--- config.mk ---
export PLATFORM = ihp-sg13g2
export DESIGN_NAME = lru_ctrl
export DESIGN_NICKNAME = d
export VERILOG_FILES = /design/src/rtl/lru_ctrl.sv
export SDC_FILE = /design/constraint.sdc
export NUM_CORES = 1
export LEC_CHECK = 0
export CAP_MARGIN = 20
export CORE_ASPECT_RATIO = 0.9
export CORE_MARGIN = 25
export CORE_UTILIZATION = 50
export DETAILED_ROUTE_END_ITERATION = 10
export DONT_BUFFER_PORTS = 1
export GPL_ROUTABILITY_DRIVEN = 0
export PLACE_DENSITY_LB_ADDON = 0.2
export REMOVE_ABC_BUFFERS = 1
export SETUP_SLACK_MARGIN = 0.4
export SKIP_CTS_REPAIR_TIMING = 1
export SYNTH_ARGS = -nofsm -noshare
export SYNTH_HDL_FRONTEND = slang
export SYNTH_SLANG_ARGS = --single-unit
--- constraint.sdc ---
create_clock -name clk -period 1.98 [get_ports clk]
set_input_delay 0.297 -clock clk [delete_from_list [all_inputs] [get_ports clk]]
set_output_delay 0.297 -clock clk [all_outputs]
set_load 0.03 [all_outputs]
--- src/rtl/lru_ctrl.sv ---
// lru_ctrl: read-modify-write controller for the 4-way true-LRU age table.
// Initialises every entry, then serves touch/allocate requests with one read and one write-back each.
`default_nettype none

module lru_ctrl #(
  parameter int          SET_BITS   = 6,
  parameter logic [7:0]  INIT_ENTRY = 8'h1B
) (
  input  logic                clk,
  input  logic                rst,
  input  logic                req_valid,
  output logic                req_ready,
  input  logic [SET_BITS-1:0] req_set,
  input  logic                req_op,
  input  logic [1:0]          req_way,
  output logic                rsp_valid,
  output logic [1:0]          rsp_way,
  output logic                init_done,
  output logic                tbl_ena,
  output logic                tbl_wea,
  output logic [SET_BITS-1:0] tbl_addr,
  output logic [7:0]          tbl_din,
  input  logic [7:0]          tbl_dout
);

  typedef enum logic [1:0] {
    INIT = 2'd0,
    IDLE = 2'd1,
    UPD  = 2'd2
  } state_t;

  state_t              state;
  state_t              state_nx;
  logic [SET_BITS-1:0] cnt;
  logic [SET_BITS-1:0] set_q;
  logic                op_q;
  logic [1:0]          way_q;
  logic [1:0]          last_way;
  logic [1:0]          victim;
  logic [1:0]          target;
  logic [1:0]          target_age;
  logic [7:0]          new_entry;
  logic                accept;

  assign accept = (state == IDLE) && req_valid;

  // Scan from the top so the lowest-index way with age 3 wins; corrupt entries fall back to way 0.
  always_comb begin
    victim = 2'd0;
    for (int i = 3; i >= 0; i--) begin
      if (tbl_dout[2*i +: 2] == 2'd3) begin
        victim = 2'(i);
      end
    end
  end

  assign target     = op_q ? victim : way_q;
  assign target_age = tbl_dout[2*target +: 2];

  always_comb begin
    new_entry = tbl_dout;
    for (int j = 0; j < 4; j++) begin
      if (2'(j) == target) begin
        new_entry[2*j +: 2] = 2'd0;
      end else if (tbl_dout[2*j +: 2] < target_age) begin
        new_entry[2*j +: 2] = tbl_dout[2*j +: 2] + 2'd1;
      end
    end
  end

  always_ff @(posedge clk) begin
    if (rst) begin
      state    <= INIT;
      cnt      <= '0;
      set_q    <= '0;
      op_q     <= 1'b0;
      way_q    <= 2'd0;
      last_way <= 2'd0;
    end else begin
      state <= state_nx;
      if (state == INIT) begin
        cnt <= cnt + 1'b1;
      end
      if (accept) begin
        set_q <= req_set;
        op_q  <= req_op;
        way_q <= req_way;
      end
      if (state == UPD) begin
        last_way <= target;
      end
    end
  end

  always_comb begin
    state_nx  = state;
    req_ready = 1'b0;
    rsp_valid = 1'b0;
    rsp_way   = 2'd0;
    init_done = 1'b0;
    tbl_ena   = 1'b0;
    tbl_wea   = 1'b0;
    tbl_addr  = '0;
    tbl_din   = 8'h00;
    // Reset masks every output combinationally so a mid-UPD reset issues no write or response.
    if (!rst) begin
      rsp_way = last_way;
      case (state)
        INIT: begin
          tbl_ena  = 1'b1;
          tbl_wea  = 1'b1;
          tbl_addr = cnt;
          tbl_din  = INIT_ENTRY;
          if (cnt == {SET_BITS{1'b1}}) begin
            state_nx = IDLE;
          end
        end
        IDLE: begin
          req_ready = 1'b1;
          init_done = 1'b1;
          if (req_valid) begin
            tbl_ena  = 1'b1;
            tbl_addr = req_set;
            state_nx = UPD;
          end
        end
        UPD: begin
          init_done = 1'b1;
          tbl_ena   = 1'b1;
          tbl_wea   = 1'b1;
          tbl_addr  = set_q;
          tbl_din   = new_entry;
          rsp_valid = 1'b1;
          rsp_way   = target;
          state_nx  = IDLE;
        end
        default: begin
          state_nx = INIT;
        end
      endcase
    end
  end

endmodule

`default_nettype wire

## Word level (Yosys, flattened, before mapping)

Index checks and enable logic that the tools add are counted.

| cells by class | value |
|---|---|
| equal/unequal tests | 12 |
| magnitude comparators | 4 |
| multiplexer cells | 34 |
| add/sub/neg operators | 5 |
| reduce and logical (&&, ||, !) cells | 6 |
| shift operators | 1 |

Operator list:

| cell | number |
|---|---|
| 2-to-1 mux 2 bit | 17 |
| case mux 6 bit (3 select lines) | 1 |
| case mux 8 bit (2 select lines) | 1 |
| 2-to-1 mux 6 bit | 2 |
| equality test 2 bit (second input constant) | 5 |
| 2-to-1 mux 1 bit | 10 |
| adder 2 x 1 -> 2 bit (second input constant) | 4 |
| less-than comparator 2 bit | 4 |
| 2-to-1 mux 8 bit | 1 |
| variable part select 8 x 4 -> 2 bit | 1 |
| adder 6 x 1 -> 6 bit (second input constant) | 1 |
| equality test 6 bit (second input constant) | 1 |
| case mux 2 bit (3 select lines) | 1 |
| equality test 2 bit (first input constant) | 2 |
| zero test 2 bit | 2 |
| OR reduction 2 bit | 2 |
| equality test 1 x 2 -> 1 bit (first input constant) | 1 |
| equality test 2 x 1 -> 1 bit (second input constant) | 1 |
| != test 2 x 1 -> 1 bit (second input constant) | 1 |
| != test 2 bit (second input constant) | 1 |
| case mux 1 bit (2 select lines) | 1 |
| AND reduction 2 bit | 1 |
| logical AND 1 bit | 1 |

| storage, ports and cells | value |
|---|---|
| output and inout bits | 21 |
| register bits after elaboration | 19 |
| bits of input ports | 20 |

## Logic depth before layout (Yosys ltp)

Gate-level depths: netlist of the first run.

| logic depth | value |
|---|---|
| depth in word-level cells | 12 |
| depth in mapped cells | 9 |

## Least setup slack after synthesis of the first run

Ideal clock, no wire load.

| timing path | value |
|---|---|
| kind | input to output |
| start | input tbl_dout[3] |
| end | output tbl_din[0] |
| path buffers | 2 |
| data arrival time | 1.426 ns |
| path slack | 0.257 ns |
| required time | 1.683 ns |
| stages on the path | 9 |
| cell sequence | and2_1 -> buf_4 -> or4_1 -> a221oi_1 -> a22oi_1 -> buf_4 -> nand3b_1 -> a21o_1 -> a21o_1 |

| on the way | value |
|---|---|
| word-level cells in the longest chain between the ends | 10 |

RTL lines:

| item | RTL line | text |
|---|---|---|
| start, declared | 23 | `input logic [7:0] tbl_dout` |
| equality test 2 bit | 51 | `if (tbl_dout[2*i +: 2] == 2'd3) begin` |
| 2-to-1 mux 2 bit (2 in a row) | 51 |  |
| 2-to-1 mux 2 bit | 57 | `assign target = op_q ? victim : way_q;` |
| variable part select 8 x 4 -> 2 bit | 58 | `assign target_age = tbl_dout[2*target +: 2];` |
| less-than comparator 2 bit | 65 | `end else if (tbl_dout[2*j +: 2] < target_age) begin` |
| 2-to-1 mux 2 bit | 65 |  |
| 2-to-1 mux 2 bit * | 63 | `if (2'(j) == target) begin` |
| case mux 8 bit (2 select lines) * | 108 | `case (state)` |
| 2-to-1 mux 8 bit * | 106 | `if (!rst) begin` |
| end, declared | 22 | `output logic [7:0] tbl_din,` |

Mark *: on every way between the ends. The rest lies on a longest branch, timed or not.

## Worst setup path in the final report of the first run

| timing path | value |
|---|---|
| start | register op_q |
| end | output tbl_din[0] |

| on the way | value |
|---|---|
| word-level cells in the longest chain between the ends | 7 |

RTL lines:

| item | RTL line | text |
|---|---|---|
| start, declared | 36 | `logic op_q;` |
| start signal, assigned | 86 | `op_q <= req_op;` |
| 2-to-1 mux 2 bit * | 57 |  |
| variable part select 8 x 4 -> 2 bit | 58 |  |
| less-than comparator 2 bit | 65 |  |
| 2-to-1 mux 2 bit | 65 |  |
| 2-to-1 mux 2 bit * | 63 |  |
| case mux 8 bit (2 select lines) * | 108 |  |
| 2-to-1 mux 8 bit * | 106 |  |

Marked as above.

==> results of run 1 <==
cell families (layout without fill, tap and decap cells):
| logic type | Yosys count | after routing | synth area share |
|---|---|---|---|
| xor gates and xnor gates | 6 | 6 | 0.0316 |
| muxes | 2 | 2 | 0.0145 |
| other | 1 | 19 | 0.00263 |
| buffers and inverters | 23 | 45 | 0.0678 |
| DFF | 19 | 19 | 0.338 |
| and+or+nand+nor | 107 | 107 | 0.332 |
| AOI/OAI and AO/OA | 59 | 59 | 0.214 |
cell type report:
class,count,area [um^2],area share
clock buffer,5,72.6,0.0230
clock inverter,1,5.44,0.00172
inverter,12,70.8,0.0224
multi-input combinational,174,1690,0.536
sequential,19,933,0.295
tie,19,138,0.0437
timing repair buffer,27,245,0.0775
how the worst max path moves through the flow:
stage	startpoint	to	slack, ns	cells past startpoint
after detailed placement	tbl_dout[3]	tbl_din[0]	0.16	7
after floorplan	tbl_dout[3]	tbl_din[0]	0.22	7
after global routing	op_q$_SDFFE_PP0P_	tbl_din[0]	0.04	8
after global placement	tbl_dout[3]	tbl_din[2]	0.16	8
final	op_q$_SDFFE_PP0P_	tbl_din[0]	0.12	8
after CTS	op_q$_SDFFE_PP0P_	tbl_din[4]	-0.03	10
per-layer routing:
| metal | global-route usage | up-vias | share of wire | wire (um) |
|---|---|---|---|---|
| Metal1 | - | 816 | - | - |
| Metal2 | 0.127 | 715 | 0.47 | 2870 |
| Metal3 | 0.0892 | 46 | 0.48 | 2940 |
| Metal4 | 0 | 2 | 0.041 | 247 |
| Metal5 | 0 | - | 0.00033 | 2 |
critical path, cell delays in order, from the launching register on:
cell	delay, ns
sg13g2_dfrbpq_2	0.22
sg13g2_inv_4	0.05
sg13g2_buf_8	0.08
sg13g2_or4_1	0.21
sg13g2_a221oi_1	0.20
sg13g2_a22oi_1	0.11
sg13g2_nand3b_1	0.19
sg13g2_a21o_1	0.14
sg13g2_a21o_2	0.18
power by group through the flow:
| stage | sequential [mW] | clock [mW] | combinational (mW) |
|---|---|---|---|
| floorplan | 0.533 | 0 | 0.0540 |
| global placement | 0.534 | 0 | 0.0665 |
| detailed placement | 0.534 | 0 | 0.0664 |
| CTS | 0.528 | 0.191 | 0.0667 |
| global route | 0.528 | 0.206 | 0.0801 |
| finish | 0.528 | 0.183 | 0.0729 |
cell usage in the layout (no fill, tap or decap), types with 5 or more instances in the layout:
cell / count
sg13g2_dfrbpq_1: 18
sg13g2_nor2_1: 19
sg13g2_a21oi_1: 23
sg13g2_tiehi: 19
sg13g2_buf_4: 5
sg13g2_buf_1: 16
sg13g2_nand2_1: 36
sg13g2_nand3_1: 8
sg13g2_a221oi_1: 6
sg13g2_inv_1: 12
sg13g2_nand2b_1: 7
sg13g2_o21ai_1: 18
sg13g2_buf_2: 9
flip-flops by register name, summed over array words and instances (netlist names):
signal	count
cnt	6
op_q	1
set_q	6
way_q	2
last_way	2
state	2
==> load_flow_metrics.sql, run 1 <==
INSERT INTO impl_metrics (metric_group, metric, value, unit) VALUES
('clock_network', 'clk-insertion-delay-late', '0.19', 'ns'),
('floorplanning', 'core_area', '0.00529', 'mm^2'),
('floorplanning', 'io_pins', '41', ''),
('final_layout', 'post_route_insts_no_fill', '257', ''),
('synthesis', 'seq_area_frac_synth', '0.338', ''),
('floorplanning', 'start_util', '0.521', ''),
('power_and_ir_drop', 'power-per-cell-area', '248', 'mW/mm^2'),
('synthesis', 'post-synth-top-area-fraction', '0.338', ''),
('sta', 'pins_over_their_fanout_limit', '0', ''),
('global_route', 'first_global_vias', '1497', ''),
('global_route', 'antenna_found_initial', '0', ''),
('global_route', 'grt_pass1_wl', '9060', 'um'),
('status', 'outcome', 'finished clean', ''),
('power_and_ir_drop', 'pwr-share-comb', '0.093', ''),
('synthesis', 'postSynthCellCount', '217', ''),
('clock_network', 'buffer_depth_of_the_longest_clock_path', '2', ''),
('sta', 'setup_viol', '0', ''),
('power_and_ir_drop', 'leakagePower', '144', 'nW'),
('critical_path', 'slack_of_the_worst_reg_to_reg_path', '0.80', 'ns'),
('detailed_routing', 'drt_pre_antenna_iters', '4', ''),
('final_layout', 'final_core_utilization', '0.597', ''),
('sta', 'finalClockSkew', '0.00492', 'ns'),
('synthesis', 'ys_ff_latch', '19', ''),
('detailed_routing', 'routed_via_density', '6.14', ''),
('sta', 'final-hold-violation-count', '0', ''),
('critical_path', 'rr_startpoint', 'op_q$_SDFFE_PP0P_', ''),
('min_path', 'worst_hold_path_type', 'input pin to flop', ''),
('synthesis', 'yosys_warnings', '1', ''),
('min_path', 'whs_endpoint', 'set_q[3]$_SDFFE_PP0P_', ''),
('global_route', 'pin_count_of_the_biggest_net_entering_global_routing', '25', ''),
('floorplanning', 'die_y', '120', 'um'),
('synthesis', 'synthTopCellsByArea', 'sg13g2_dfrbpq_1 34%, sg13g2_nand2_1 9.5%, sg13g2_a21oi_1 8.9%', ''),
('power_and_ir_drop', 'power.internal', '0.645', 'mW'),
('final_layout', 'filler_cell_count', '302', ''),
('global_route', 'track_usage', '0.0531', ''),
('final_layout', 'num_antenna_cells', '0', ''),
('synthesis', 'synth_commonest_cells', '36 x sg13g2_nand2_1, 27 x sg13g2_a21oi_1, 22 x sg13g2_nor2_1', ''),
('sta', 'max_slew_margin', '0.850', ''),
('final_layout', 'area_growth_syn_to_fin', '14.6', '%'),
('sta', 'hold_ws', '0.157', 'ns'),
('clock_network', 'cts-buffers-inserted', '5', ''),
('synthesis', 'post-synth-top-count-cell', 'sg13g2_nand2_1', ''),
('sta', 'setup_total_negative_slack', '0', 'ns'),
('synthesis', 'dominantRegCellSynth', 'sg13g2_dfrbpq_1', ''),
('placed_design', 'placedInstanceArea', '0.00288', 'mm^2'),
('placed_design', 'dp_worst_setup_slack', '0.156', 'ns'),
('floorplanning', 'number_of_tap_cells_added_at_floorplan', '0', ''),
('synthesis', 'syn-cell-area', '0.00276', 'mm^2'),
('sta', 'fmax', '0.536', 'GHz'),
('critical_path', 'start_kind', 'flop', ''),
('floorplanning', 'core.rowCount', '18', ''),
('synthesis', 'synth.avg_cell_area', '12.7', 'um^2'),
('sta', 'unrepaired_setup_endpoints_after_global_routing', 'yes', ''),
('critical_path', 'crit_arrival', '1.57', 'ns'),
('detailed_routing', 'totalWireLength', '6060', 'um'),
('clock_network', 'cts_tree', 'built', ''),
('critical_path', 'timing.critical_path.required', '1.68', 'ns'),
('clock_network', 'ctsRootBufferMaster', 'sg13g2_buf_4', ''),
('critical_path', 'worst_setup_path_end_kind', 'primary output', ''),
('power_and_ir_drop', 'p_total', '0.783', 'mW'),
('placed_design', 'port_buffers', '0', ''),
('detailed_routing', 'drc_errors', '0', ''),
('critical_path', 'worst_r2r_path_depth', '6', ''),
('critical_path', 'critical_path_class', 'flop to primary output', ''),
('detailed_routing', 'first_iter_violations', '86', ''),
('power_and_ir_drop', 'power.clock.fraction', '0.233', ''),
('final_layout', 'post-route-cell-area', '0.00316', 'mm^2'),
('sta', 'worst_slack', '0.115', 'ns'),
('final_layout', 'layout-drive-gt1-share', '0.152', ''),
('detailed_routing', 'routed_wire_length_per_instance', '23.6', 'um'),
('clock_network', 'clk_pin_slew', '0.04', 'ns');
Note: power is estimated with default switching activity, not from simulation.
==> run 2: changes to the inputs <==
--- a/config.mk
+++ b/config.mk
@@ -12,10 +12,11 @@
 export DETAILED_ROUTE_END_ITERATION = 10
 export DONT_BUFFER_PORTS = 1
 export GPL_ROUTABILITY_DRIVEN = 0
-export PLACE_DENSITY_LB_ADDON = 0.2
+export PLACE_DENSITY = 0.66
 export REMOVE_ABC_BUFFERS = 1
 export SETUP_SLACK_MARGIN = 0.4
 export SKIP_CTS_REPAIR_TIMING = 1
+export SKIP_LAST_GASP = 1
 export SYNTH_ARGS = -nofsm -noshare
 export SYNTH_HDL_FRONTEND = slang
 export SYNTH_SLANG_ARGS = --single-unit
==> run 2 against run 1 <==
  * Die area is the same
  * Final cell count increased by 2.7%
  * Sequential power barely moved
  * Combinational power is 2% higher
  * Total power shrank 0.18%
  * Critical path depth unchanged
  * First-iteration DRC count down 49%
  * Maximum frequency is 4.3% higher
  * Non-clock buffer count up 7
  * Largest power group unchanged
==> load_flow_metrics.sql, run 2 (synthesized netlist as in run 1, its figures left out) <==
INSERT INTO impl_metrics (metric_group, metric, value, unit) VALUES
('sta', 'worst_slack', '0.193', 'ns'),
('clock_network', 'buffer_depth_of_the_longest_clock_path', '2', ''),
('floorplanning', 'number_of_tap_cells_added_at_floorplan', '0', ''),
('min_path', 'timing.hold.worst.start', 'rst', ''),
('final_layout', 'largestRegisters', 'cnt (6), set_q (6)', ''),
('sta', 'finalWorstPathRequiredPeriod', '1.79', 'ns'),
('final_layout', 'post_route_insts_no_fill', '264', ''),
('final_layout', 'num_antenna_cells', '0', ''),
('clock_network', 'cts-buffers-inserted', '5', ''),
('detailed_routing', 'drt_pre_antenna_iters', '4', ''),
('global_route', 'first_global_vias', '1548', ''),
('global_route', 'antenna_found_initial', '0', ''),
('floorplanning', 'start_util', '0.521', ''),
('global_route', 'pin_count_of_the_biggest_net_entering_global_routing', '25', ''),
('final_layout', 'final_common_cell', 'sg13g2_nand2_1', ''),
('global_route', 'gr-total-overflow', '0', ''),
('final_layout', 'area_growth_syn_to_fin', '14.8', '%'),
('floorplanning', 'die-width', '128', 'um'),
('clock_network', 'clk-insertion-delay-late', '0.18', 'ns'),
('sta', 'setup_viol', '0', ''),
('sta', 'fmax', '0.559', 'GHz'),
('clock_network', 'h_tree_lvls', '2', ''),
('detailed_routing', 'first_iter_violations', '44', ''),
('sta', 'unrepaired_setup_endpoints_after_global_routing', 'yes', ''),
('power_and_ir_drop', 'worst_ir_drop_vdd', '2.42', 'mV'),
('sta', 'max_slew.worst_pin.slew', '0.379', 'ns'),
('final_layout', 'multiInputGateArea', '0.00166', 'mm^2'),
('critical_path', 'cp_common_cell', 'sg13g2_a22oi_1', ''),
('power_and_ir_drop', 'p_total', '0.782', 'mW'),
('critical_path', 'worst_r2r_path_depth', '7', ''),
('critical_path', 'worst-path-stages', '8', ''),
('critical_path', 'timing.critical_path.required', '1.68', 'ns'),
('floorplanning', 'die_area', '0.0154', 'mm^2'),
('final_layout', 'filler_cell_count', '325', ''),
('critical_path', 'slack_of_the_worst_reg_to_reg_path', '0.68', 'ns'),
('min_path', 'hold_depth', '1', ''),
('critical_path', 'crit_arrival', '1.49', 'ns'),
('critical_path', 'worstReg2RegEnd', 'cnt[5]$_SDFFE_PP0P_', ''),
('min_path', 'whs_endpoint', 'way_q[0]$_SDFFE_PP0P_', ''),
('floorplanning', 'die_y', '120', 'um'),
('detailed_routing', 'routed_wire_length_per_instance', '24.6', 'um'),
('clock_network', 'cts_tree', 'built', ''),
('final_layout', 'mostFrequentLayoutCells', '36 x sg13g2_nand2_1, 25 x sg13g2_a21oi_1, 25 x sg13g2_buf_1', ''),
('critical_path', 'critical_path.n_buffers_inverters', '1', ''),
('placed_design', 'port_buffers', '0', ''),
('sta', 'finalClockSkew', '0.00221', 'ns'),
('sta', 'pins_over_their_fanout_limit', '0', ''),
('sta', 'slew_viol_final', '0', ''),
('run', 'maxcap_violations', '0', ''),
('floorplanning', 'io_pins', '41', ''),
('sta', 'final_min_period_over_clock_period', '0.903', ''),
('floorplanning', 'core.rowCount', '18', ''),
('sta', 'hold_ws', '0.163', 'ns'),
('final_layout', 'register_area', '936', 'um^2'),
('global_route', 'grt_pass1_wl', '9590', 'um'),
('critical_path', 'timing.critical_path.max_delay_family', 'compound AO/OA/AOI/OAI gates', ''),
('critical_path', 'slowest_delay', '0.20', 'ns'),
('placed_design', 'placedInstanceArea', '0.00287', 'mm^2'),
('final_layout', 'final_net_count', '285', ''),
('detailed_routing', 'drc_errors', '0', ''),
('placed_design', 'dp_worst_setup_slack', '0.139', 'ns'),
('detailed_routing', 'ant_nets', '0', ''),
('min_path', 'worst_hold_path_type', 'input pin to flop', ''),
('critical_path', 'worst_setup_path_end_kind', 'primary output', ''),
('placed_design', 'dpl_wire_length', '5040', 'um'),
('detailed_routing', 'detailroute.via_count', '1588', ''),
('critical_path', 'cp_cell_sequence', 'a22oi_1 > buf_1 > or4_1 > a221oi_1 > a22oi_1 > nand3b_1 > a21o_1 > a21o_2', ''),
('power_and_ir_drop', 'power-per-cell-area', '247', 'mW/mm^2'),
('clock_network', 'clkSinkCount', '19', ''),
('final_layout', 'layout-drive-gt1-share', '0.125', ''),
('status', 'outcome', 'finished clean', ''),
('detailed_routing', 'totalWireLength', '6480', 'um'),
('critical_path', 'rr_startpoint', 'state[1]$_SDFFE_PP0P_', ''),
('critical_path', 'start_kind', 'input pin', ''),
('floorplanning', 'core_area', '0.00529', 'mm^2'),
('sta', 'max_slew_margin', '0.849', ''),
('detailed_routing', 'routed_via_density', '6.02', ''),
('critical_path', 'max_fanout_on_critical_path', '5', ''),
('final_layout', 'post-route-cell-area', '0.00316', 'mm^2'),
('critical_path', 'slowest_stage', 'sg13g2_a221oi_1', ''),
('global_route', 'track_usage', '0.0558', ''),
('clock_network', 'clk_pin_slew', '0.04', 'ns'),
('placed_design', 'placed_cells_incl_taps', '238', ''),
('critical_path', 'critical_path_class', 'input pin to primary output', ''),
('final_layout', 'final_core_utilization', '0.598', ''),
('sta', 'final-hold-violation-count', '0', ''),
('sta', 'setup_total_negative_slack', '0', 'ns'),
('power_and_ir_drop', 'leakagePower', '139', 'nW'),
('clock_network', 'ctsRootBufferMaster', 'sg13g2_buf_4', '');
[run 2: cell type report]
cell class	instances	share of cell area
Inverter	12	0.0224
Multi-Input combinational cell	174	0.526
Sequential cell	19	0.296
Tie cell	19	0.0436
Timing Repair Buffer	34	0.0877
Clock inverter	1	0.00172
Clock buffer	5	0.0229
[run 2: report_power, final]
part | internal (mW) | switching [mW] | total, mW
registers | 0.525 | 0.00407 | 0.529
logic | 0.0274 | 0.0472 | 0.0746
clock network | 0.0942 | 0.0844 | 0.179
[run 2: worst max-delay path by stage]
| stage | startpoint | to |
|---|---|---|
| floorplan | tbl_dout[3] | tbl_din[0] |
| global placement | tbl_dout[3] | tbl_din[0] |
| detailed placement | tbl_dout[3] | tbl_din[2] |
| CTS | op_q$_SDFFE_PP0P_ | tbl_din[2] |
| global route | tbl_dout[5] | tbl_din[6] |
| finish | tbl_dout[5] | tbl_din[0] |
[run 2: routing by layer]
layer / share of wire / track usage / vias up / wire length [um]
Metal4: 0.011 / 0 / 0 / 74
Metal2: 0.54 / 0.132 / 738 / 3520
Metal3: 0.44 / 0.0944 / 20 / 2880
Metal1: - / - / 830 / -
Metal5: 0 / 0 / - / 0
==> run 3: changes to the inputs <==
--- a/config.mk
+++ b/config.mk
@@ -9,12 +9,13 @@
 export CORE_ASPECT_RATIO = 0.9
 export CORE_MARGIN = 25
 export CORE_UTILIZATION = 50
+export CTS_BUF_LIST = sg13g2_buf_16
 export DETAILED_ROUTE_END_ITERATION = 10
 export DONT_BUFFER_PORTS = 1
 export GPL_ROUTABILITY_DRIVEN = 0
 export PLACE_DENSITY = 0.66
 export REMOVE_ABC_BUFFERS = 1
-export SETUP_SLACK_MARGIN = 0.4
+export SETUP_SLACK_MARGIN = 0.3
 export SKIP_CTS_REPAIR_TIMING = 1
 export SKIP_LAST_GASP = 1
 export SYNTH_ARGS = -nofsm -noshare
==> run 3 against run 2 <==
  * Utilization is 1.3 points higher
  * Clock skew is 0.0016 ns lower
  * Die area unchanged
  * Sequential power hardly changed
  * Sequential share of layout area shrank 0.74 points
  * Critical path depth decreased by 1
  * Critical path type unchanged
  * Via count is 1.1% lower
  * Global-route usage about the same
  * Non-clock buffer count shrank 9
==> load_flow_metrics.sql, run 3 (synthesized netlist as in run 1, its figures left out) <==
INSERT INTO impl_metrics (metric_group, metric, value, unit) VALUES
('global_route', 'antenna_found_initial', '0', ''),
('final_layout', 'post_route_insts_no_fill', '255', ''),
('clock_network', 'buffer_depth_of_the_longest_clock_path', '2', ''),
('critical_path', 'max_fanout_on_critical_path', '6', ''),
('clock_network', 'clk-insertion-delay-late', '0.13', 'ns'),
('floorplanning', 'die_y', '120', 'um'),
('detailed_routing', 'routed_wire_length_per_instance', '25.5', 'um'),
('clock_network', 'cts-buffers-inserted', '5', ''),
('status', 'outcome', 'finished clean', ''),
('power_and_ir_drop', 'psw', '0.181', 'mW'),
('clock_network', 'cts_tree', 'built', ''),
('detailed_routing', 'drc_errors', '0', ''),
('global_route', 'track_usage', '0.0560', ''),
('global_route', 'pin_count_of_the_biggest_net_entering_global_routing', '25', ''),
('placed_design', 'dp_worst_setup_slack', '0.139', 'ns'),
('sta', 'pins_over_their_fanout_limit', '0', ''),
('power_and_ir_drop', 'power.clock.fraction', '0.452', ''),
('sta', 'worst_slack', '0.181', 'ns'),
('power_and_ir_drop', 'leakagePower', '140', 'nW'),
('sta', 'setup_viol', '0', ''),
('power_and_ir_drop', 'pwr-share-comb', '0.067', ''),
('sta', 'setup_total_negative_slack', '0', 'ns'),
('placed_design', 'dpl_wire_length', '5040', 'um'),
('critical_path', 'cp_cell_sequence', 'a22oi_1 > or4_2 > a21o_1 > a22oi_1 > nand3b_1 > a21o_1 > a21o_2', ''),
('final_layout', 'largestRegisters', 'cnt (6), set_q (6)', ''),
('run', 'maxcap_violations', '0', ''),
('detailed_routing', 'detailroute.via_count', '1570', ''),
('final_layout', 'mostFrequentLayoutCells', '35 x sg13g2_nand2_1, 24 x sg13g2_a21oi_1, 21 x sg13g2_nor2_1', ''),
('sta', 'slew_viol_final', '0', ''),
('detailed_routing', 'drt_pre_antenna_iters', '4', ''),
('sta', 'final-hold-violation-count', '0', ''),
('sta', 'final_min_period_over_clock_period', '0.909', ''),
('clock_network', 'clk_pin_slew', '0.02', 'ns'),
('power_and_ir_drop', 'sw_frac_of_total', '0.164', ''),
('final_layout', 'final_net_count', '276', ''),
('min_path', 'worst_hold_path_type', 'input pin to flop', ''),
('sta', 'unrepaired_setup_endpoints_after_global_routing', 'yes', ''),
('critical_path', 'timing.critical_path.required', '1.68', 'ns'),
('power_and_ir_drop', 'power.share.sequential', '0.481', ''),
('clock_network', 'clkSinkCount', '19', ''),
('floorplanning', 'core.rowCount', '18', ''),
('critical_path', 'critical_path_class', 'input pin to primary output', ''),
('final_layout', 'final_common_cell', 'sg13g2_nand2_1', ''),
('placed_design', 'placedInstanceArea', '0.00287', 'mm^2'),
('sta', 'fmax', '0.556', 'GHz'),
('global_route', 'gr-total-overflow', '0', ''),
('clock_network', 'ctsRootBufferMaster', 'sg13g2_buf_16', ''),
('final_layout', 'layout-drive-gt1-share', '0.114', ''),
('detailed_routing', 'routed_via_density', '6.16', ''),
('final_layout', 'post-route-cell-area', '0.00323', 'mm^2'),
('placed_design', 'port_buffers', '0', ''),
('clock_network', 'h_tree_lvls', '2', ''),
('power_and_ir_drop', 'power.internal', '0.922', 'mW'),
('detailed_routing', 'ant_nets', '0', ''),
('floorplanning', 'io_pins', '41', ''),
('power_and_ir_drop', 'p_total', '1.10', 'mW'),
('floorplanning', 'start_util', '0.521', ''),
('detailed_routing', 'totalWireLength', '6500', 'um'),
('floorplanning', 'die_area', '0.0154', 'mm^2'),
('floorplanning', 'core_area', '0.00529', 'mm^2'),
('final_layout', 'area_growth_syn_to_fin', '17.3', '%'),
('critical_path', 'slowest_stage', 'sg13g2_or4_2', ''),
('sta', 'finalWorstPathRequiredPeriod', '1.80', 'ns'),
('critical_path', 'start_kind', 'input pin', ''),
('global_route', 'first_global_vias', '1535', ''),
('power_and_ir_drop', 'power-per-cell-area', '341', 'mW/mm^2'),
('sta', 'max_slew.worst_pin.slew', '0.372', 'ns'),
('sta', 'max_slew_margin', '0.852', ''),
('floorplanning', 'die-width', '128', 'um'),
('detailed_routing', 'first_iter_violations', '60', ''),
('final_layout', 'num_antenna_cells', '0', ''),
('power_and_ir_drop', 'worst_ir_drop_vdd', '1.82', 'mV'),
('sta', 'finalClockSkew', '0.000654', 'ns'),
('global_route', 'grt_pass1_wl', '9580', 'um'),
('floorplanning', 'number_of_tap_cells_added_at_floorplan', '0', ''),
('critical_path', 'worst_setup_path_end_kind', 'primary output', ''),
('critical_path', 'crit_arrival', '1.50', 'ns'),
('critical_path', 'slowest_delay', '0.24', 'ns'),
('placed_design', 'placed_cells_incl_taps', '238', '');
==> run 3: changes by cell type in the layout (fill, tap and decap cells not counted), sizes merged <==
cell  change
buf       -9
==> run 3: path summary, 6_finish.rpt <==
path | startpoint | end | slack [ns] | cells after the start
worst max-delay path | tbl_dout[5] | tbl_din[0] | 0.18 | 7
worst max register to register | state[1]$_SDFFE_PP0P_ | cnt[5]$_SDFFE_PP0P_ | 0.63 | 7
worst min register to register | set_q[3]$_SDFFE_PP0P_ | set_q[3]$_SDFFE_PP0P_ | 0.29 | 2
worst min-delay path | rst | way_q[0]$_SDFFE_PP0P_ | 0.22 | 1
==> run 3: metrics by stage <==
stage               utilization  hold WS (ns)
global placement          0.542         0.281
detailed placement        0.542         0.288
global route              0.611         0.220
floorplan                     -         0.272
finish                    0.611         0.216
CTS                       0.586         0.217
==> run 3: critical path: cells and delay by family <==
family	cells	cell delay [ns]
compound gates	5	0.78
simple gates	2	0.43
==> run 3: area by class of cell <==
class,count,area (um^2)
inverters,12,70.8
multi-input cells,174,1670
clock inverters,1,5.44
flip-flops and latches,19,933
fillers,308,2060
tie cells,19,138
clock buffers,5,227
repair buffers,25,194
==> run 3: metal layers <==
metal	GRT usage	wire length, um
Metal4	0	123
Metal2	0.135	3520
Metal3	0.0935	2860
Metal5	0	0
==> run 3: power by group through the flow <==
stage / registers [mW] / clock network (mW) / logic (mW)
after global routing: 0.532 / 0.520 / 0.0813
final: 0.531 / 0.499 / 0.0739
after detailed placement: 0.535 / 0 / 0.0667
after CTS: 0.531 / 0.504 / 0.0669
after floorplan: 0.533 / 0 / 0.0540
after global placement: 0.534 / 0 / 0.0658
